This design was run with a modified .lib file in place of the original IHP SG13G2 PDK's. Gate delays, capacitances and power were changed (see the excerpt below), so these are not the results of the original IHP SG13G2. The PDK's .lef, .gds and wire RC files are unchanged.

--- src/rtl/pc_pkg.sv ---
// Shared types and constants for the program-counter slice.
package pc_pkg;

  typedef enum logic {
    PC_RUN,
    PC_HALT
  } pc_state_t;

  typedef enum logic [1:0] {
    SEL_SEQ,
    SEL_BR,
    SEL_JAL,
    SEL_JALR
  } pc_sel_t;

  localparam int unsigned INSTR_BYTES = 4;

endpackage

--- src/rtl/pc_target.sv ---
// Next-PC target generation: control priority encode, address adders,
// JALR bit0 clear and misaligned-target detection. Purely combinational.
module pc_target
  import pc_pkg::*;
#(
  parameter int unsigned ALEN = 32
) (
  input  logic [ALEN-1:0] pc_i,
  input  logic [ALEN-1:0] imm_i,
  input  logic [ALEN-1:0] rs1_i,
  input  logic            brnch_i,
  input  logic            jmp_i,
  input  logic            jmplr_i,
  output pc_sel_t         sel_o,
  output logic [ALEN-1:0] plus4_o,
  output logic [ALEN-1:0] target_o,
  output logic            misalign_o
);

  logic [ALEN-1:0] rel_sum;
  logic [ALEN-1:0] jalr_sum;

  assign plus4_o  = pc_i + ALEN'(INSTR_BYTES);
  assign rel_sum  = pc_i + imm_i;
  assign jalr_sum = rs1_i + imm_i;

  // Priority encode the control inputs: jmplr > jmp > brnch > sequential.
  always_comb begin
    sel_o = SEL_SEQ;
    if (jmplr_i) begin
      sel_o = SEL_JALR;
    end else if (jmp_i) begin
      sel_o = SEL_JAL;
    end else if (brnch_i) begin
      sel_o = SEL_BR;
    end
  end

  // Select the target; JALR drops bit0 before the alignment test.
  always_comb begin
    target_o = plus4_o;
    unique case (sel_o)
      SEL_SEQ:  target_o = plus4_o;
      SEL_BR:   target_o = rel_sum;
      SEL_JAL:  target_o = rel_sum;
      SEL_JALR: target_o = {jalr_sum[ALEN-1:1], 1'b0};
      default:  target_o = plus4_o;
    endcase
  end

  assign misalign_o = |target_o[1:0];

endmodule

--- src/rtl/pc_unit.sv ---
// Program counter with branch/JAL/JALR, stall, misalign-to-HALT and resume.
// Optional retired-instruction counter enabled by defining PC_INSTRET_EN.
module pc_unit
  import pc_pkg::*;
#(
  parameter int unsigned     ALEN      = 32,
  parameter logic [ALEN-1:0] RESET_VEC = '0,
  parameter logic [ALEN-1:0] TRAP_VEC  = ALEN'('h100),
  parameter int unsigned     CNTW      = 32
) (
  input  logic            clock,
  input  logic            reset,
  input  logic            stall,
  input  logic            brnch,
  input  logic            jmp,
  input  logic            jmplr,
  input  logic [ALEN-1:0] imm,
  input  logic [ALEN-1:0] rs1,
  input  logic            resume,
  output logic [ALEN-1:0] pcOut,
  output logic [ALEN-1:0] pcPlus4,
  output logic            halted,
  output logic            misalign,
`ifdef PC_INSTRET_EN
  output logic [CNTW-1:0] instret,
`endif
  output logic [ALEN-1:0] epc
);

  // Elaboration-time sanity checks on the configuration.
  if (ALEN < 4) begin : g_chk_alen
    $error("pc_unit: ALEN must be at least 4");
  end
  if (CNTW < 1) begin : g_chk_cntw
    $error("pc_unit: CNTW must be at least 1");
  end
  if ((RESET_VEC[1:0] != 2'b00) || (TRAP_VEC[1:0] != 2'b00)) begin : g_chk_vec
    $error("pc_unit: RESET_VEC and TRAP_VEC must be 4-byte aligned");
  end

  pc_state_t       state_q, state_d;
  logic [ALEN-1:0] pc_q, pc_d;
  logic [ALEN-1:0] epc_q, epc_d;
  logic            mis_q, mis_d;

  pc_sel_t         tgt_sel;
  logic [ALEN-1:0] tgt_plus4;
  logic [ALEN-1:0] tgt_addr;
  logic            tgt_mis;

  pc_target #(
    .ALEN(ALEN)
  ) u_target (
    .pc_i      (pc_q),
    .imm_i     (imm),
    .rs1_i     (rs1),
    .brnch_i   (brnch),
    .jmp_i     (jmp),
    .jmplr_i   (jmplr),
    .sel_o     (tgt_sel),
    .plus4_o   (tgt_plus4),
    .target_o  (tgt_addr),
    .misalign_o(tgt_mis)
  );

  // Next-state logic: advance, fault into HALT, or leave HALT on resume.
  always_comb begin
    state_d = state_q;
    pc_d    = pc_q;
    epc_d   = epc_q;
    mis_d   = 1'b0;
    unique case (state_q)
      PC_RUN: begin
        if (!stall) begin
          if (tgt_mis) begin
            epc_d   = tgt_addr;
            mis_d   = 1'b1;
            state_d = PC_HALT;
          end else begin
            pc_d = tgt_addr;
          end
        end
      end
      PC_HALT: begin
        if (resume) begin
          pc_d    = TRAP_VEC;
          state_d = PC_RUN;
        end
      end
      default: state_d = PC_RUN;
    endcase
  end

  // State register with synchronous active-low reset.
  always_ff @(posedge clock) begin
    if (!reset) begin
      state_q <= PC_RUN;
      pc_q    <= RESET_VEC;
      epc_q   <= '0;
      mis_q   <= 1'b0;
    end else begin
      state_q <= state_d;
      pc_q    <= pc_d;
      epc_q   <= epc_d;
      mis_q   <= mis_d;
    end
  end

`ifdef PC_INSTRET_EN
  logic [CNTW-1:0] cnt_q;

  // Count every RUN edge that actually advances the PC.
  always_ff @(posedge clock) begin
    if (!reset) begin
      cnt_q <= '0;
    end else if ((state_q == PC_RUN) && !stall && !tgt_mis) begin
      cnt_q <= cnt_q + CNTW'(1);
    end
  end

  assign instret = cnt_q;
`endif

  assign pcOut    = pc_q;
  assign pcPlus4  = tgt_plus4;
  assign halted   = (state_q == PC_HALT);
  assign misalign = mis_q;
  assign epc      = epc_q;

endmodule

--- config.mk ---
export PLATFORM = ihp-sg13g2
export DESIGN_NAME = pc_unit
export DESIGN_NICKNAME = d
export VERILOG_FILES = /design/src/rtl/pc_pkg.sv /design/src/rtl/pc_target.sv /design/src/rtl/pc_unit.sv
export SDC_FILE = /design/constraint.sdc
export NUM_CORES = 1
export LEC_CHECK = 0
export BUFFER_PORTS_ARGS = -buffer_cell sg13g2_buf_2
export CELL_PAD_IN_SITES_DETAIL_PLACEMENT = 1
export CELL_PAD_IN_SITES_GLOBAL_PLACEMENT = 1
export CORE_UTILIZATION = 47
export CTS_CLUSTER_SIZE = 5
export DETAILED_ROUTE_END_ITERATION = 7
export GPL_TIMING_DRIVEN = 1
export HOLD_SLACK_MARGIN = 0.1
export LIB_FILES = /design/modified/sg13g2_stdcell_typ_1p20V_25C.lib
export PLACE_DENSITY_LB_ADDON = 0.15
export SLEW_MARGIN = 10
export SYNTH_ARGS = -nofsm -noshare
export SYNTH_HDL_FRONTEND = slang
export SYNTH_SLANG_ARGS = --single-unit
--- constraint.sdc ---
create_clock -name clock -period 6.6 [get_ports clock]
set_input_delay 1.32 -clock clock [delete_from_list [all_inputs] [get_ports clock]]
set_output_delay 1.32 -clock clock [all_outputs]
set_load 0.05 [all_outputs]
--- ihp-sg13g2_excerpts/config.mk ---
# Excerpt of ihp-sg13g2/config.mk
# The design's config.mk overrides what is set with ?=.
export DONT_USE_CELLS += \
sg13g2_lgcp_1 \
sg13g2_sighold \
sg13g2_slgcp_1 \
sg13g2_dfrbp_2
export CORE_MARGIN ?= 17.5
export PLACE_DENSITY ?= 0.65
export MIN_ROUTING_LAYER    ?= Metal2
export MAX_ROUTING_LAYER    ?= Metal5
--- ihp-sg13g2_excerpts/tech.lef ---
# Excerpt of ihp-sg13g2/lef/sg13g2_tech.lef
LAYER Metal1
  TYPE ROUTING ;
  DIRECTION HORIZONTAL ;
  PITCH 0.42 ;
  WIDTH 0.16 ;
END Metal1
LAYER Metal2
  TYPE ROUTING ;
  DIRECTION VERTICAL ;
  PITCH 0.48 ;
  WIDTH 0.20 ;
END Metal2
LAYER Metal3
  TYPE ROUTING ;
  DIRECTION HORIZONTAL ;
  PITCH 0.42 ;
  WIDTH 0.20 ;
END Metal3
LAYER Metal4
  TYPE ROUTING ;
  DIRECTION VERTICAL ;
  PITCH 0.48 ;
  WIDTH 0.20 ;
END Metal4
LAYER Metal5
  TYPE ROUTING ;
  DIRECTION HORIZONTAL ;
  PITCH 0.42 ;
  WIDTH 0.20 ;
END Metal5
# Excerpt of ihp-sg13g2/lef/sg13g2_stdcell.lef
SITE CoreSite
  CLASS CORE ;
  SIZE 0.48 BY 3.78 ;
END CoreSite
--- ihp-sg13g2_excerpts/setRC.tcl ---
# Excerpt of ihp-sg13g2/setRC.tcl
# kohm/um and pF/um, for estimates until the routed wires are extracted.
set_layer_rc -layer Metal2 -resistance 2.53519E-03 -capacitance 1.69121E-04
set_layer_rc -layer Metal3 -resistance 1.54329E-03 -capacitance 1.82832E-04
set_layer_rc -layer Metal4 -resistance 6.31424E-04 -capacitance 1.66454E-04
set_layer_rc -layer Metal5 -resistance 6.84051E-04 -capacitance 8.57431E-05
set_wire_rc -signal -resistance 2.07259E-03 -capacitance 1.73072E-04
set_wire_rc -clock -resistance 2.48603E-03 -capacitance 1.44812E-04
--- ihp-sg13g2_excerpts/modified/cells.lib ---
/* modified .lib: these are not the original PDK's values */
/* Excerpt of the modified library that the flow read. It holds, for a selection of cell families,
   the type with the most instances after synthesis (run 1). Some cells of the worst setup path
   after synthesis (run 1) are included. Some of that path's arcs have their delay table, with only
   the index points near the path's slews and loads. Where several tables fit an arc's edges, the
   slowest sets its delay; tables that set no delay on this path are left out. Further tables are
   examples, with their first few index points only. Everything else is left out. */
/* /design/modified/sg13g2_stdcell_typ_1p20V_25C.lib (modified) */
library (sg13g2_stdcell_typ_1p20V_25C) {
  delay_model : table_lookup;
  capacitive_load_unit (1,pf);
  leakage_power_unit : "1pW";
  time_unit : "1ns";
  voltage_unit : "1V";
  nom_voltage : 1.2;
  power_lut_template (POWER_7x7ds1) {
    variable_1 : input_transition_time;
    variable_2 : total_output_net_capacitance;
  }
  lu_table_template (TIMING_DELAY_7x7ds1) {
    variable_1 : input_net_transition;
    variable_2 : total_output_net_capacitance;
  }
  power_lut_template (passive_POWER_7x1ds1) {
    variable_1 : input_transition_time;
  }
  cell (sg13g2_a21oi_1) {
    area : 9.072;
    cell_leakage_power : 98.4502;
    pin (Y) {
      direction : "output";
      function : "!((A1*A2)+B1)";
      max_capacitance : 0.3;
    }
    pin (A1) {
      direction : "input";
      capacitance : 0.00388796;
      rise_capacitance : 0.00385184;
      fall_capacitance : 0.00392408;
    }
    pin (A2) {
      direction : "input";
      capacitance : 0.00393384;
      rise_capacitance : 0.00399361;
      fall_capacitance : 0.00387408;
    }
    pin (B1) {
      direction : "input";
      capacitance : 0.00371299;
      rise_capacitance : 0.00380395;
      fall_capacitance : 0.00362205;
    }
  }
  cell (sg13g2_a221oi_1) {
    area : 14.5152;
    pin (Y) {
      direction : "output";
      function : "!((A1*A2)+(B1*B2)+C1)";
      max_capacitance : 0.3;
      timing () {
        related_pin : "A1";
        timing_sense : negative_unate;
        timing_type : combinational;
        when : "(A2 * B1 * !B2 * !C1)";
        cell_rise (TIMING_DELAY_7x7ds1) {
          index_1 ("0.0186, 0.0966, 0.174");
          index_2 ("0.001, 0.0234");
          values ( \
            "0.0907715, 0.261248", \
            "0.114866, 0.28713", \
            "0.131589, 0.30664" \
          );
        }
      }
    }
    pin (A1) {
      direction : "input";
      capacitance : 0.00382685;
      rise_capacitance : 0.00379421;
      fall_capacitance : 0.00385949;
    }
    pin (A2) {
      direction : "input";
      capacitance : 0.00387319;
      rise_capacitance : 0.00393548;
      fall_capacitance : 0.00381091;
    }
    pin (B1) {
      direction : "input";
      capacitance : 0.00377264;
      rise_capacitance : 0.00376191;
      fall_capacitance : 0.00378338;
    }
    pin (B2) {
      direction : "input";
      capacitance : 0.00389656;
      rise_capacitance : 0.00397997;
      fall_capacitance : 0.00381316;
    }
    pin (C1) {
      direction : "input";
      capacitance : 0.00368411;
      rise_capacitance : 0.00378405;
      fall_capacitance : 0.00358417;
    }
  }
  cell (sg13g2_and2_1) {
    area : 9.072;
    cell_leakage_power : 94.9509;
    pin (X) {
      direction : "output";
      function : "(A*B)";
      max_capacitance : 0.3;
      timing () {
        related_pin : "A";
        timing_sense : positive_unate;
        timing_type : combinational;
        cell_rise (TIMING_DELAY_7x7ds1) {
          index_1 ("0.0186, 0.0966");
          index_2 ("0.001, 0.0234, 0.039");
          values ( \
            "0.052375, 0.106715, 0.14124", \
            "0.0778049, 0.132914, 0.167379" \
          );
        }
      }
    }
    pin (A) {
      direction : "input";
      capacitance : 0.00272054;
      rise_capacitance : 0.00272248;
      fall_capacitance : 0.00271859;
    }
    pin (B) {
      direction : "input";
      capacitance : 0.00271365;
      rise_capacitance : 0.00277077;
      fall_capacitance : 0.00265653;
    }
  }
  cell (sg13g2_buf_1) {
    area : 7.2576;
    cell_leakage_power : 83.8409;
    pin (X) {
      direction : "output";
      function : "A";
      max_capacitance : 0.3;
    }
    pin (A) {
      direction : "input";
      capacitance : 0.00239919;
      rise_capacitance : 0.00243029;
      fall_capacitance : 0.00236809;
    }
  }
  cell (sg13g2_buf_8) {
    area : 23.5872;
    pin (X) {
      direction : "output";
      function : "A";
      max_capacitance : 2.4;
      timing () {
        related_pin : "A";
        timing_sense : positive_unate;
        timing_type : combinational;
        cell_fall (TIMING_DELAY_7x7ds1) {
          index_1 ("0.0186, 0.0966");
          index_2 ("0.001, 0.1872");
          values ( \
            "0.0636712, 0.12987", \
            "0.1012, 0.168621" \
          );
        }
      }
    }
    pin (A) {
      direction : "input";
      capacitance : 0.00907973;
      rise_capacitance : 0.00923138;
      fall_capacitance : 0.00892808;
    }
  }
  cell (sg13g2_dfrbpq_1) {
    area : 48.9888;
    cell_leakage_power : 449.254;
    pin (Q) {
      direction : "output";
      function : "IQ";
      max_capacitance : 0.3;
      timing () {
        related_pin : "CLK";
        timing_sense : non_unate;
        timing_type : rising_edge;
        cell_rise (TIMING_DELAY_7x7ds1) {
          index_1 ("0.0186, 0.0966, 0.174");
          index_2 ("0.001, 0.0234, 0.039");
          values ( \
            "0.132865, 0.188323, 0.225141", \
            "0.164801, 0.220747, 0.257664", \
            "0.186619, 0.242462, 0.27937" \
          );
        }
      }
    }
    pin (CLK) {
      direction : "input";
      capacitance : 0.00382216;
      rise_capacitance : 0.0040977;
      fall_capacitance : 0.00350069;
      internal_power () {
        rise_power (passive_POWER_7x1ds1) {
          index_1 ("0.0186, 0.0966, 0.174");
          values ( \
            "0.0127038, 0.0122596, 0.0122899" \
          );
        }
      }
    }
    pin (D) {
      direction : "input";
      capacitance : 0.00195908;
      rise_capacitance : 0.00194515;
      fall_capacitance : 0.00197301;
    }
    pin (RESET_B) {
      direction : "input";
      capacitance : 0.00701959;
      rise_capacitance : 0.00703329;
      fall_capacitance : 0.00700816;
    }
    ff (IQ,IQN) {
      clear : "RESET_B'";
      clocked_on : "CLK";
      next_state : "D";
    }
  }
  cell (sg13g2_inv_1) {
    area : 5.4432;
    cell_leakage_power : 49.7725;
    pin (Y) {
      direction : "output";
      function : "!(A)";
      max_capacitance : 0.3;
      timing () {
        related_pin : "A";
        timing_sense : negative_unate;
        timing_type : combinational;
        cell_rise (TIMING_DELAY_7x7ds1) {
          index_1 ("0.0186, 0.0966");
          index_2 ("0.001, 0.0234, 0.039");
          values ( \
            "0.0226212, 0.0933866, 0.140951", \
            "0.0438167, 0.140117, 0.189576" \
          );
        }
      }
    }
    pin (A) {
      direction : "input";
      capacitance : 0.0040431;
      rise_capacitance : 0.00411607;
      fall_capacitance : 0.00397015;
    }
  }
  cell (sg13g2_mux2_1) {
    area : 18.144;
    cell_leakage_power : 246.339;
    pin (X) {
      direction : "output";
      function : "(!S*A0)+(S*A1)";
      max_capacitance : 0.3;
      timing () {
        related_pin : "S";
        timing_sense : negative_unate;
        timing_type : combinational;
        when : "(A0 * !A1)";
        cell_fall (TIMING_DELAY_7x7ds1) {
          index_1 ("0.0966, 0.174, 0.3294");
          index_2 ("0.001, 0.0234");
          values ( \
            "0.252828, 0.349856", \
            "0.284101, 0.380955", \
            "0.32896, 0.425952" \
          );
        }
      }
    }
    pin (A0) {
      direction : "input";
      capacitance : 0.00378155;
      rise_capacitance : 0.00383929;
      fall_capacitance : 0.00372379;
    }
    pin (A1) {
      direction : "input";
      capacitance : 0.00392307;
      rise_capacitance : 0.00398058;
      fall_capacitance : 0.00386556;
    }
    pin (S) {
      direction : "input";
      capacitance : 0.00686842;
      rise_capacitance : 0.00693136;
      fall_capacitance : 0.00680548;
    }
  }
  cell (sg13g2_nand2_1) {
    area : 7.2576;
    cell_leakage_power : 84.4954;
    pin (Y) {
      direction : "output";
      function : "!(A*B)";
      max_capacitance : 0.3;
    }
    pin (A) {
      direction : "input";
      capacitance : 0.00366513;
      rise_capacitance : 0.0037181;
      fall_capacitance : 0.00361216;
    }
    pin (B) {
      direction : "input";
      capacitance : 0.00378221;
      rise_capacitance : 0.00393196;
      fall_capacitance : 0.00363245;
    }
  }
  cell (sg13g2_nand4_1) {
    area : 10.8864;
    pin (Y) {
      direction : "output";
      function : "!(A*B*C*D)";
      max_capacitance : 0.3;
      timing () {
        related_pin : "D";
        timing_sense : negative_unate;
        timing_type : combinational;
        cell_fall (TIMING_DELAY_7x7ds1) {
          index_1 ("0.0186, 0.0966");
          index_2 ("0.001, 0.0234");
          values ( \
            "0.117798, 0.370464", \
            "0.154487, 0.411779" \
          );
        }
      }
    }
    pin (A) {
      direction : "input";
      capacitance : 0.00364621;
      rise_capacitance : 0.00368614;
      fall_capacitance : 0.00360627;
    }
    pin (B) {
      direction : "input";
      capacitance : 0.00382313;
      rise_capacitance : 0.00394586;
      fall_capacitance : 0.00370039;
    }
    pin (C) {
      direction : "input";
      capacitance : 0.00384692;
      rise_capacitance : 0.00398579;
      fall_capacitance : 0.00370804;
    }
    pin (D) {
      direction : "input";
      capacitance : 0.00380916;
      rise_capacitance : 0.00396401;
      fall_capacitance : 0.00365432;
    }
  }
  cell (sg13g2_nor2_1) {
    area : 7.2576;
    cell_leakage_power : 71.3142;
    pin (Y) {
      direction : "output";
      function : "!(A+B)";
      max_capacitance : 0.3;
    }
    pin (A) {
      direction : "input";
      capacitance : 0.00325353;
      rise_capacitance : 0.00322303;
      fall_capacitance : 0.00328402;
    }
    pin (B) {
      direction : "input";
      capacitance : 0.00312339;
      rise_capacitance : 0.00320226;
      fall_capacitance : 0.00304451;
    }
  }
  cell (sg13g2_nor3_1) {
    area : 9.072;
    pin (Y) {
      direction : "output";
      function : "!(A+B+C)";
      max_capacitance : 0.3;
      timing () {
        related_pin : "B";
        timing_sense : negative_unate;
        timing_type : combinational;
        cell_rise (TIMING_DELAY_7x7ds1) {
          index_1 ("0.0966, 0.174, 0.3294");
          index_2 ("0.001, 0.0234");
          values ( \
            "0.100342, 0.31085", \
            "0.11692, 0.338138", \
            "0.138779, 0.390235" \
          );
        }
      }
    }
    pin (A) {
      direction : "input";
      capacitance : 0.00322175;
      rise_capacitance : 0.00317804;
      fall_capacitance : 0.00326545;
    }
    pin (B) {
      direction : "input";
      capacitance : 0.00323382;
      rise_capacitance : 0.00322354;
      fall_capacitance : 0.00324411;
    }
    pin (C) {
      direction : "input";
      capacitance : 0.00310167;
      rise_capacitance : 0.00318451;
      fall_capacitance : 0.00301883;
    }
  }
  cell (sg13g2_o21ai_1) {
    area : 9.072;
    cell_leakage_power : 91.1808;
    pin (Y) {
      direction : "output";
      function : "!((A1+A2)*B1)";
      max_capacitance : 0.3;
      timing () {
        related_pin : "A2";
        timing_sense : negative_unate;
        timing_type : combinational;
        cell_rise (TIMING_DELAY_7x7ds1) {
          index_1 ("0.0966, 0.174");
          index_2 ("0.001, 0.0234");
          values ( \
            "0.122177, 0.350269", \
            "0.150873, 0.398645" \
          );
        }
      }
      internal_power () {
        related_pin : "B1";
        rise_power (POWER_7x7ds1) {
          index_1 ("0.0186, 0.0966, 0.174");
          index_2 ("0.001, 0.0234, 0.039");
          values ( \
            "0.00226124, 0.00294696, 0.00293678", \
            "0.00205646, 0.00263182, 0.00268385", \
            "0.00225444, 0.00243867, 0.00262073" \
          );
        }
      }
    }
    pin (A1) {
      direction : "input";
      capacitance : 0.00354013;
      rise_capacitance : 0.00363739;
      fall_capacitance : 0.00344287;
    }
    pin (A2) {
      direction : "input";
      capacitance : 0.00350763;
      rise_capacitance : 0.00370392;
      fall_capacitance : 0.00331134;
    }
    pin (B1) {
      direction : "input";
      capacitance : 0.00337011;
      rise_capacitance : 0.0034646;
      fall_capacitance : 0.00327562;
    }
  }
  cell (sg13g2_or2_1) {
    area : 9.072;
    cell_leakage_power : 98.8097;
    pin (X) {
      direction : "output";
      function : "(A+B)";
      max_capacitance : 0.3;
      timing () {
        related_pin : "B";
        timing_sense : positive_unate;
        timing_type : combinational;
        cell_fall (TIMING_DELAY_7x7ds1) {
          index_1 ("0.0186, 0.0966, 0.174");
          index_2 ("0.001, 0.0234");
          values ( \
            "0.10322, 0.180954", \
            "0.141572, 0.220345", \
            "0.168774, 0.249365" \
          );
        }
      }
    }
    pin (A) {
      direction : "input";
      capacitance : 0.00301187;
      rise_capacitance : 0.00300035;
      fall_capacitance : 0.00302339;
    }
    pin (B) {
      direction : "input";
      capacitance : 0.00280249;
      rise_capacitance : 0.00286573;
      fall_capacitance : 0.00273923;
    }
  }
  cell (sg13g2_tiehi) {
    area : 7.2576;
    cell_leakage_power : 38.3236;
    pin (L_HI) {
      direction : "output";
      function : "1";
    }
  }
  cell (sg13g2_xnor2_1) {
    area : 14.5152;
    cell_leakage_power : 144.128;
    pin (Y) {
      direction : "output";
      function : "!(A^B)";
      max_capacitance : 0.3;
      timing () {
        related_pin : "A";
        timing_sense : non_unate;
        timing_type : combinational;
        cell_rise (TIMING_DELAY_7x7ds1) {
          index_1 ("0.0186, 0.0966, 0.174");
          index_2 ("0.001, 0.0234, 0.039");
          values ( \
            "0.0609236, 0.208785, 0.309509", \
            "0.0917703, 0.244813, 0.345944", \
            "0.110933, 0.275931, 0.377936" \
          );
        }
      }
      internal_power () {
        related_pin : "B";
        rise_power (POWER_7x7ds1) {
          index_1 ("0.0186, 0.0966, 0.174");
          index_2 ("0.001, 0.0234, 0.039");
          values ( \
            "0.00986378, 0.00982278, 0.009599", \
            "0.00944566, 0.00964115, 0.00959364", \
            "0.00945258, 0.00965843, 0.00959025" \
          );
        }
      }
    }
    pin (A) {
      direction : "input";
      capacitance : 0.00590288;
      rise_capacitance : 0.00593773;
      fall_capacitance : 0.00586803;
    }
    pin (B) {
      direction : "input";
      capacitance : 0.00534273;
      rise_capacitance : 0.00536509;
      fall_capacitance : 0.00532036;
    }
  }
}
Results with the modified .lib:
Cells and area after synthesis (run 1), for the excerpt's cell types --
Cells by type:
- nor2_1 | number 138, area of all instances 1001.5 um2
- nand2_1 | number 119, area of all instances 863.7 um2
- o21ai_1 | number 116, area of all instances 1052.4 um2
- a21oi_1 | number 94, area of all instances 852.8 um2
- xnor2_1 | number 89, area of all instances 1291.9 um2
- buf_1 | number 72, area of all instances 522.5 um2
- dfrbpq_1 | number 66, area of all instances 3233.3 um2
- inv_1 | number 50, area of all instances 272.2 um2
- and2_1 | number 49, area of all instances 444.5 um2
- nor3_1 | number 38, area of all instances 344.7 um2
- a221oi_1 | number 34, area of all instances 493.5 um2
- or2_1 | number 23, area of all instances 208.7 um2
- nand4_1 | number 21, area of all instances 228.6 um2
- buf_8 | number 17, area of all instances 401.0 um2
- mux2_1 | number 6, area of all instances 108.9 um2
- tiehi | number 1, area of all instances 7.3 um2
- other types (20) | number 287, area of all instances 3283.0 um2
- total | number 1220, area of all instances 14610.3 um2

Cell delays on the worst setup path before layout (run 1) --
No wires, ideal clock.
Launch: kind input to register, arrival at the input port 1.3200 ns
Arcs:
- buf_8 | arc A->X, edge in and out fall->fall, input transition 0.0000 ns, output load 0.0247 pF, cell delay 0.0631 ns
- or2_1 | arc B->X, edge in and out fall->fall, input transition 0.0245 ns, output load 0.0038 pF, cell delay 0.1159 ns
- a221oi_1 | arc B2->Y, edge in and out fall->rise, input transition 0.0401 ns, output load 0.0074 pF, cell delay 0.1466 ns
- a221oi_1 | arc B1->Y, edge in and out rise->fall, input transition 0.1373 ns, output load 0.0155 pF, cell delay 0.1377 ns
- nor3_1 | arc B->Y, edge in and out fall->rise, input transition 0.1182 ns, output load 0.0068 pF, cell delay 0.1604 ns
- o21ai_1 | arc A1->Y, edge in and out rise->fall, input transition 0.1369 ns, output load 0.0027 pF, cell delay 0.1257 ns
- buf_2 | arc A->X, edge in and out fall->fall, input transition 0.0688 ns, output load 0.0294 pF, cell delay 0.1243 ns
- a221oi_1 | arc A1->Y, edge in and out fall->rise, input transition 0.0584 ns, output load 0.0154 pF, cell delay 0.2136 ns
- a221oi_1 | arc A2->Y, edge in and out rise->fall, input transition 0.2211 ns, output load 0.0067 pF, cell delay 0.1306 ns
- o21ai_1 | arc A1->Y, edge in and out fall->rise, input transition 0.0930 ns, output load 0.0069 pF, cell delay 0.1898 ns
- mux2_1 | arc S->X, edge in and out rise->fall, input transition 0.1553 ns, output load 0.0036 pF, cell delay 0.2878 ns
- nand4_1 | arc A->Y, edge in and out fall->rise, input transition 0.0573 ns, output load 0.0040 pF, cell delay 0.0701 ns
- nand4_1 | arc D->Y, edge in and out rise->fall, input transition 0.0786 ns, output load 0.0066 pF, cell delay 0.2104 ns
- o21ai_1 | arc A2->Y, edge in and out fall->rise, input transition 0.1671 ns, output load 0.0020 pF, cell delay 0.1587 ns
At the end point: arrival time 3.4547 ns, data required time 6.4763 ns, setup slack 3.0216 ns

Results with the modified .lib:
==> flow_metrics.tcl, run 1 <==
set metrics [dict create \
    outcome "finished with violations" \
    failed_checks "fanout limit" \
    final_cells 1446 \
    areaGrowthSynthToFinish_pct 15.8 \
    synth-seq-cells 66 \
    worstMarginPinSlew_ns 0.682 \
    hold_viol 0 \
    grt_pass1_vias 9346 \
    cts_buffers 17 \
    crit_type "primary input to register" \
    hold_class "register to register" \
    skew_ns 0.0284 \
    drv_cap 0 \
    dr_wl_metal4_mm 1.88 \
    tns_ns 0 \
    startpoint_type "primary input" \
    htreeDepth 4 \
    cts-root-buf "buf_8" \
    ant_nets 0 \
    p_leak_nw 545 \
    grt_pass1_wl_mm 65.7 \
    grt_max_degree 17 \
    drv_fanout 1 \
    place_inst 1415 \
    netlist_area_sq_um 14600 \
    ios 169 \
    min_period_ns 4.49 \
    fp-row-count 46 \
    drc_errors 0 \
    cts_resized 0 \
    setup_viol 0 \
    layout_commonest_cell "buf_2" \
    routed_wl_mm 43.8 \
    globalRouteOverflowTotal 0 \
    dp_hpwl_mm 35.5 \
    core-area_sq_um 30500 \
    total_power_w 0.00220 \
    cts_tree "done" \
    slew_viol_final 0 \
    fmax_mhz 223 \
    dieArea_sq_um 44700 \
    layout.nets 1505 \
    n_antenna_cell 0 \
    arrival_ns 4.67 \
    routedWlPerCell_um 30.3 \
    cts_hold_buf 0 \
    worstPathRequired_ns 6.78 \
    gp_congestion 0.532 \
    metal3_wirelength_mm 18.9 \
    vias 9319 \
    die_width_um 211 \
    clockBufferDepth 2 \
    ir_drop_mv 5.12 \
    drive_gt1_share_pct 14.6 \
    die_h_um 211 \
    taps 0 \
    rsz0062_at_grt "false" \
    dr.pass1.iters 4 \
    port_buffers 168 \
    yosysWarningCount 1 \
    synth_ff_type "dfrbpq_1" \
    yosysUniqueCellTypes 36 \
    cts_sinks 66 \
    cp_max_fo 8 \
    antenna_found_initial 0 \
    wl_metal2_mm 23.0 \
    syn_avg_cell_area_sq_um 12.0 \
    most-common-layout-cells "168 x buf_2, 138 x nor2_1, 119 x nand2_1" \
    vias_per_cell 6.44 \
    power.density_nw_per_um2 130 \
    cts_setup_buffers 0 \
    synth_seq_area_share_pct 22.1 \
    synthCells 1220 \
    post-route-period-util_pct 68.1 \
    first_iter_violations 589 \
    clk_pin_slew_ns 0.03 \
    cp-end-kind "register" \
    initial_core_util_pct 47.8 \
    gr-usage-all-layers_pct 12.8 \
    relSlewSlack_pct 72.8 \
    clk_latency_ns 0.32 \
]
-- layer usage --
metal	up-vias	GRT usage [%]	part of all wire [%]
Metal5	-	0	0.053
Metal3	274	19.7	43
Metal2	4453	32.8	52
Metal4	4	0.287	4.3
Metal1	4588	-	-
-- registers in the layout, summed over array words and instances (netlist names) --
name	cells
halted	1
epc	32
pcOut	32
misalign	1
-- critical path, stage by stage --
cell      delay [ns]
buf_2           0.12
xor2_1          0.24
and4_1          0.19
nand4_1         0.39
o21ai_1         0.74
a221oi_1        0.35
a221oi_1        0.24
o21ai_1         0.18
mux2_1          0.23
nand4_1         0.08
nand4_1         0.33
o21ai_1         0.26
-- path summary, 6_finish.rpt --
kind	from	endpoint	slack, ns	depth (start not counted)
min	epc[4]$_SDFFE_PN0P_	epc[4]$_SDFFE_PN0P_	0.27	2
max	imm[14]	pcOut[31]$_SDFFE_PN0P_	2.11	12
max reg2reg	pcOut[7]$_SDFFE_PN0P_	pcOut[31]$_SDFFE_PN0P_	2.95	12
min reg2reg	epc[4]$_SDFFE_PN0P_	epc[4]$_SDFFE_PN0P_	0.27	2
-- metrics by stage --
stage	hold WS (ns)	utilization [%]	setup slack, ns	cell area, sq um
6_report	0.275	55.4	2.11	16900
5_1_grt	0.280	55.4	1.86	16900
4_1_cts	0.272	55.4	2.15	16900
3_5_place_dp	0.265	52.3	1.95	16000
3_3_place_gp	0.265	52.3	2.03	16000
2_1_floorplan	0.366	-	3.02	15100
-- final cells by class --
type,count,area [sq um]
Fill cell,2382,13600
Multi-Input combinational cell,978,9820
Sequential cell,66,3230
Timing Repair Buffer,255,2160
Clock buffer,31,953
Tie cell,66,479
Inverter,50,272
-- power by group --
group          switching (W)  total [W]  internal [W]
logic               0.000389   0.000633      0.000244
registers          0.0000299   0.000713      0.000683
clock network       0.000185   0.000854      0.000668
-- synthesized netlist by cell type (all sizes together), types with 27 or more instances --
| cell | instances | area, sq um |
|---|---|---|
| xor2 | 45 | 653 |
| nand2 | 123 | 907 |
| nor3 | 40 | 377 |
| a221oi | 34 | 494 |
| and2 | 49 | 445 |
| dfrbpq | 66 | 3230 |
| a21oi | 95 | 867 |
| nor2 | 138 | 1000 |
| xnor2 | 89 | 1290 |
| a21o | 34 | 432 |
| buf | 125 | 1280 |
| nand3 | 56 | 508 |
| a22oi | 27 | 293 |
| inv | 50 | 272 |
| o21ai | 116 | 1050 |
-- kinds of logic (layout without fill, tap and decap cells) --
| kind of cell | count (synthesis) | after routing | share of synthesized area [%] |
|---|---|---|---|
| AO/OA/AOI/OAI | 306 | 306 | 21.5 |
| XOR/XNOR | 134 | 134 | 13.3 |
| buffers and inverters | 175 | 336 | 10.6 |
| flip-flops | 66 | 66 | 22.1 |
| multiplexers | 6 | 6 | 0.745 |
| other | 1 | 66 | 0.0497 |
| AND/OR/NAND/NOR | 532 | 532 | 31.7 |
No activity file was read; power rests on OpenSTA's default activity.
==> inputs of run 2 (changes only) <==
--- a/config.mk
+++ b/config.mk
@@ -8,7 +8,7 @@
 export BUFFER_PORTS_ARGS = -buffer_cell sg13g2_buf_2
 export CELL_PAD_IN_SITES_DETAIL_PLACEMENT = 1
 export CELL_PAD_IN_SITES_GLOBAL_PLACEMENT = 1
-export CORE_UTILIZATION = 47
+export CORE_UTILIZATION = 44
 export CTS_CLUSTER_SIZE = 5
 export DETAILED_ROUTE_END_ITERATION = 7
 export GPL_TIMING_DRIVEN = 1
==> constraint.sdc (replaced) <==
create_clock -name clock -period 4.7 [get_ports clock]
set_input_delay 0.94 -clock clock [delete_from_list [all_inputs] [get_ports clock]]
set_output_delay 0.94 -clock clock [all_outputs]
set_load 0.05 [all_outputs]
Results with the modified .lib:
==> run 2 against run 1 <==
The run still ends with fanout limit unresolved. Register-to-register slack got worse by 1.3 ns. Sequential share of layout area is 0.074 points lower. First-iteration DRC count is 4.9% lower. Sequential power increased by 40%. Sequential cell count unchanged. Wire length down 1.5%. Core utilization fell by 2.8 points. Critical endpoint is now pcPlus4[22].
==> flow_metrics.tcl, run 2 (synthesis results as in run 1) <==
set metrics [dict create \
    die_h_um 217 \
    grt_pass1_vias 9430 \
    core-area_sq_um 32300 \
    routed_wl_mm 43.1 \
    gp_congestion 0.514 \
    dp_hpwl_mm 35.7 \
    vias_per_cell 6.26 \
    port_buffers 168 \
    clockBufferDepth 2 \
    arrival_ns 2.78 \
    tns_ns 0 \
    setup_viol 0 \
    layout.nets 1514 \
    post-route-period-util_pct 79.1 \
    fmax_mhz 269 \
    htreeDepth 4 \
    cts_resized 0 \
    die_width_um 217 \
    clk_latency_ns 0.31 \
    slew_viol_final 0 \
    grt_max_degree 17 \
    worstMarginPinSlew_ns 0.527 \
    gr-usage-all-layers_pct 12.1 \
    relSlewSlack_pct 79.0 \
    hold_viol 0 \
    n_antenna_cell 0 \
    ir_drop_mv 6.52 \
    rsz0062_at_grt "false" \
    power.density_nw_per_um2 182 \
    antenna_found_initial 0 \
    cp_max_fo 8 \
    failed_checks "fanout limit" \
    outcome "finished with violations" \
    cts_setup_buffers 0 \
    crit_type "register to primary output" \
    grt_pass1_wl_mm 66.0 \
    cts-root-buf "buf_8" \
    ios 169 \
    total_power_w 0.00309 \
    first_iter_violations 560 \
    most-common-layout-cells "168 x buf_2, 138 x nor2_1, 119 x nand2_1" \
    hold_class "register to register" \
    p_leak_nw 618 \
    ant_nets 0 \
    drive_gt1_share_pct 14.5 \
    vias 9104 \
    dr.pass1.iters 4 \
    taps 0 \
    initial_core_util_pct 45.2 \
    skew_ns 0.00423 \
    fp-row-count 47 \
    cts_buffers 17 \
    drc_errors 0 \
    globalRouteOverflowTotal 0 \
    areaGrowthSynthToFinish_pct 16.2 \
    drv_fanout 1 \
    cts_tree "done" \
    layout_commonest_cell "buf_2" \
    n_fill_cell 2494 \
    drv_cap 0 \
    startpoint_type "register" \
    routedWlPerCell_um 29.6 \
    cp-end-kind "primary output" \
    worstPathRequired_ns 3.76 \
    min_period_ns 3.72 \
    dieArea_sq_um 47200 \
    cts_hold_buf 0 \
    clk_pin_slew_ns 0.03 \
    cts_sinks 66 \
]
[run 2: area by class of cell]
| cell class | instances | area (sq um) | area share (%) |
|---|---|---|---|
| Tie cell | 66 | 479 | 2.82 |
| Multi-Input combinational cell | 978 | 9820 | 57.8 |
| Clock buffer | 31 | 953 | 5.61 |
| Timing Repair Buffer | 264 | 2220 | 13.1 |
| Sequential cell | 66 | 3230 | 19.0 |
| Inverter | 50 | 272 | 1.60 |
[run 2: metal layers]
metal / GRT usage [%] / routed length [um] / up-vias / part of all wire, %
Metal1: - / - / 4594 / -
Metal2: 30.1 / 22500 / 4291 / 52
Metal3: 18.9 / 19200 / 210 / 45
Metal4: 0.381 / 1420 / 9 / 3.3
Metal5: 0 / 44 / - / 0.10
[run 2: path summary, 6_finish.rpt]
check / startpoint / to / slack, ns / depth (start not counted)
worst max-delay path: pcOut[5]$_SDFFE_PN0P_ / pcPlus4[22] / 0.98 / 11
worst min-delay path: pcOut[0]$_SDFFE_PN0P_ / pcOut[0]$_SDFFE_PN0P_ / 0.27 / 1
worst min register to register: pcOut[0]$_SDFFE_PN0P_ / pcOut[0]$_SDFFE_PN0P_ / 0.27 / 1
worst max register to register: pcOut[3]$_SDFFE_PN0P_ / epc[13]$_SDFFE_PN0P_ / 1.67 / 13
[run 2: per-stage QoR]
step / util, % / std cells / cell area, sq um / hold slack, ns / setup WS, ns
final: 52.5 / 1455 / 17000 / 0.270 / 0.984
after global routing: 52.5 / 1455 / 17000 / 0.291 / 0.810
after CTS: 52.5 / 1455 / 17000 / 0.273 / 0.999
after detailed placement: 49.6 / 1424 / 16000 / 0.266 / 0.807
after global placement: 49.6 / 1424 / 16000 / 0.264 / 0.881
after floorplan: - / 1285 / 15100 / 0.366 / 1.50
[run 2: where the power goes]
group / switching (W) / internal, W
clock network: 0.000265 / 0.000938
logic: 0.000540 / 0.000345
registers: 0.0000408 / 0.000959
total: 0.000847 / 0.00224
[run 2: worst max-delay path, cell delays in order (launching register included)]
cell	delay (ns)
dfrbpq_1	0.25
and4_1	0.26
nand3_1	0.34
nor4_2	0.42
nand3_1	0.26
buf_1	0.18
nor2_1	0.16
and3_1	0.16
and2_1	0.08
xnor2_1	0.12
inv_1	0.06
buf_2	0.14
==> inputs of run 3 (changes only) <==
--- a/config.mk
+++ b/config.mk
@@ -5,10 +5,11 @@
 export SDC_FILE = /design/constraint.sdc
 export NUM_CORES = 1
 export LEC_CHECK = 0
+export ABC_AREA = 1
 export BUFFER_PORTS_ARGS = -buffer_cell sg13g2_buf_2
 export CELL_PAD_IN_SITES_DETAIL_PLACEMENT = 1
 export CELL_PAD_IN_SITES_GLOBAL_PLACEMENT = 1
-export CORE_UTILIZATION = 44
+export CORE_UTILIZATION = 41
 export CTS_CLUSTER_SIZE = 5
 export DETAILED_ROUTE_END_ITERATION = 7
 export GPL_TIMING_DRIVEN = 1
==> constraint.sdc (replaced) <==
create_clock -name clock -period 3.6 [get_ports clock]
set_input_delay 0.72 -clock clock [delete_from_list [all_inputs] [get_ports clock]]
set_output_delay 0.72 -clock clock [all_outputs]
set_load 0.05 [all_outputs]
Results with the modified .lib:
==> run 3 against run 2 <==
Highest routed layer unchanged. Wire length fell by 12%. The run ends with fanout limit, setup timing unresolved. Worst hold slack improved by 0.022 ns. Total power rose by 25%. Global-route usage rose by 0.67 points. Clock power rose by 29%. Synthesized area fell by 22%. Sequential power rose by 30%.
==> flow_metrics.tcl, run 3 <==
set metrics [dict create \
    outcome "finished with violations" \
    failed_checks "fanout limit, setup timing" \
    min_period_ns 4.52 \
    netlist_area_sq_um 11400 \
    switching_share_pct 25.4 \
    most-common-layout-cells "275 x nor2_1, 219 x buf_1, 161 x buf_2" \
    grt_pass1_vias 8495 \
    power_switching_w 0.000982 \
    ir_drop_mv 6.44 \
    drive_gt1_share_pct 22.3 \
    worstMarginPinSlew_ns 0.478 \
    yosysWarningCount 1 \
    htreeDepth 4 \
    wl_metal2_mm 20.9 \
    port_buffers 168 \
    core-area_sq_um 27000 \
    cts_sinks 66 \
    die_h_um 201 \
    crit_type "register to primary output" \
    initial_core_util_pct 42.1 \
    taps 0 \
    cp_max_fo 3 \
    clockBufferDepth 2 \
    crit_buf_inv 5 \
    clk_latency_ns 0.31 \
    crit_family "simple AND/OR/NAND/NOR gates" \
    layout.nets 1537 \
    dr_wl_metal4_mm 2.36 \
    post-route-period-util_pct 126 \
    dp_slack_ns -0.401 \
    yosys.area.top_type "dfrbpq_1" \
    synth_ff_type "dfrbpq_1" \
    power.density_nw_per_um2 240 \
    vias_per_cell 5.47 \
    hold_class "register to register" \
    arrival_ns 3.80 \
    relSlewSlack_pct 80.9 \
    synth_common_cells "301 x nor2_1, 143 x inv_1, 114 x a21oi_1, 66 x dfrbpq_1, 59 x and2_1" \
    layout_commonest_cell "nor2_1" \
    yosysTopAreaCellShare_pct 28.5 \
    vias 8087 \
    syn_avg_cell_area_sq_um 11.2 \
    synth_most_common_cell "nor2_1" \
    crit_top_cell "nand2_2" \
    first_iter_violations 436 \
    cts_buffers 17 \
    pwr-share-seq_pct 33.6 \
    globalRouteOverflowTotal 0 \
    cp-end-kind "primary output" \
    fmax_mhz 221 \
    clk_pin_slew_ns 0.03 \
    grt_pass1_wl_mm 58.9 \
    highest_layer "Metal5" \
    drc_errors 0 \
    combPwrFrac_pct 26.2 \
    pwr-share-clk_pct 40.2 \
    yosysUniqueCellTypes 29 \
    place_inst 1363 \
    dieArea_sq_um 40600 \
    yosys-top-cells-area "dfrbpq_1 28%, nor2_1 19%, a21oi_1 9.1%" \
    cts-root-buf "buf_8" \
    gr-usage-all-layers_pct 12.7 \
    synth_seq_area_share_pct 28.5 \
    synthCells 1016 \
    die_width_um 201 \
    routed_wl_mm 38.0 \
    hold_viol 0 \
    worstPathRequired_ns 2.88 \
    slowest_delay_ns 0.23 \
    antenna_found_initial 0 \
    setup_viol 24 \
    p_leak_nw 426 \
    areaGrowthSynthToFinish_pct 41.9 \
    drv_fanout 1 \
    startpoint_type "register" \
    crit_slowest_cell "dfrbpq_2" \
    routedWlPerCell_um 25.7 \
    dp_hpwl_mm 26.1 \
    n_antenna_cell 0 \
    internal-power_w 0.00288 \
    dr.pass1.iters 5 \
    metal3_wirelength_mm 14.8 \
    final_area_sq_um 16100 \
    fp-row-count 43 \
    synth-seq-cells 66 \
    drv_cap 0 \
    rsz0062_at_grt "true" \
    cts_tree "done" \
    regArea_sq_um 3240 \
    setup_slack_ns -0.925 \
    slew_viol_final 0 \
    n_fill_cell 2187 \
    skew_ns 0.00767 \
    ios 169 \
    ant_nets 0 \
    gp_congestion 0.529 \
    grt_max_degree 17 \
    final_cells 1478 \
    multi_input_area_sq_um 7070 \
    dpl_cell_area_sq_um 14100 \
]
## run 3: cell types whose count changed after synthesis, sizes merged, moves of 21 or more
| cell | change |
|---|---|
| inv | +96 |
| or2 | -26 |
| a221oi | -26 |
| a21oi | +24 |
| nand2 | -70 |
| xnor2 | -68 |
| nand3 | -55 |
| a21o | -34 |
| nor2 | +174 |
| nor2b | +39 |
| o21ai | -92 |
| buf | -86 |
| nand4 | -21 |
## run 3: final cells by class
class | count | area share (%)
Inverter | 146 | 5.24
Sequential cell | 66 | 20.1
Tie cell | 66 | 2.97
Multi-Input combinational cell | 764 | 43.9
Timing Repair Buffer | 405 | 21.9
Clock buffer | 31 | 5.91
## run 3: metal layers
layer / up-vias / track usage, %
Metal5: - / 0
Metal4: 2 / 1.36
Metal2: 3670 / 33.8
Metal1: 4119 / -
Metal3: 296 / 17.6
## run 3: path summary, 6_finish.rpt
path | slack (ns) | cells past startpoint | start | end
worst max-delay path | -0.92 | 34 | pcOut[2]$_SDFFE_PN0P_ | pcPlus4[30]
worst min-delay path | 0.29 | 2 | epc[20]$_SDFFE_PN0P_ | epc[20]$_SDFFE_PN0P_
worst max register to register | -0.33 | 40 | pcOut[2]$_SDFFE_PN0P_ | epc[27]$_SDFFE_PN0P_
worst min register to register | 0.29 | 2 | epc[20]$_SDFFE_PN0P_ | epc[20]$_SDFFE_PN0P_
## run 3: logic make-up (layout without fill, tap and decap cells)
group                  count (synthesis)  in the layout  synth area share, %
other                                  1             66               0.0639
AO/OA/AOI/OAI                        197            197                 17.1
buffers and inverters                185            582                 11.1
AND/OR/NAND/NOR                      521            521                 37.4
flip-flops                            66             66                 28.5
XOR/XNOR                              46             46                 5.88
## run 3: per-stage QoR
stage | hold WS [ns] | TNS, ns | total power [W] | utilization (%)
4_1_cts | 0.293 | -7.82 | 0.00381 | 60.3
2_1_floorplan | 0.370 | -2.30 | 0.00193 | -
3_5_place_dp | 0.283 | -4.92 | 0.00223 | 52.4
6_report | 0.292 | -9.77 | 0.00387 | 59.7
3_3_place_gp | 0.274 | -3.62 | 0.00221 | 52.4
5_1_grt | 0.315 | -16.41 | 0.00399 | 59.7
## run 3: power groups by stage
stage | Combinational, W | Sequential, W | Clock (W)
after CTS | 0.000967 | 0.00130 | 0.00155
final | 0.00101 | 0.00130 | 0.00155
after detailed placement | 0.000922 | 0.00131 | 0
after global routing | 0.00109 | 0.00131 | 0.00159
after floorplan | 0.000536 | 0.00140 | 0
after global placement | 0.000904 | 0.00130 | 0
## run 3: repair_timing
action,CTS,global route
pin swaps,6,25
setup buffers,136,43
hold endpoints to repair,0,0
setup endpoints to repair,17,48
resized for setup,39,52
hold buffers,0,0
## run 3: tightest hold or removal path, stage by stage (launching register included)
cell and delay [ns]:
dfrbpq_1 0.15, nor2_1 0.06, nor3_1 0.05
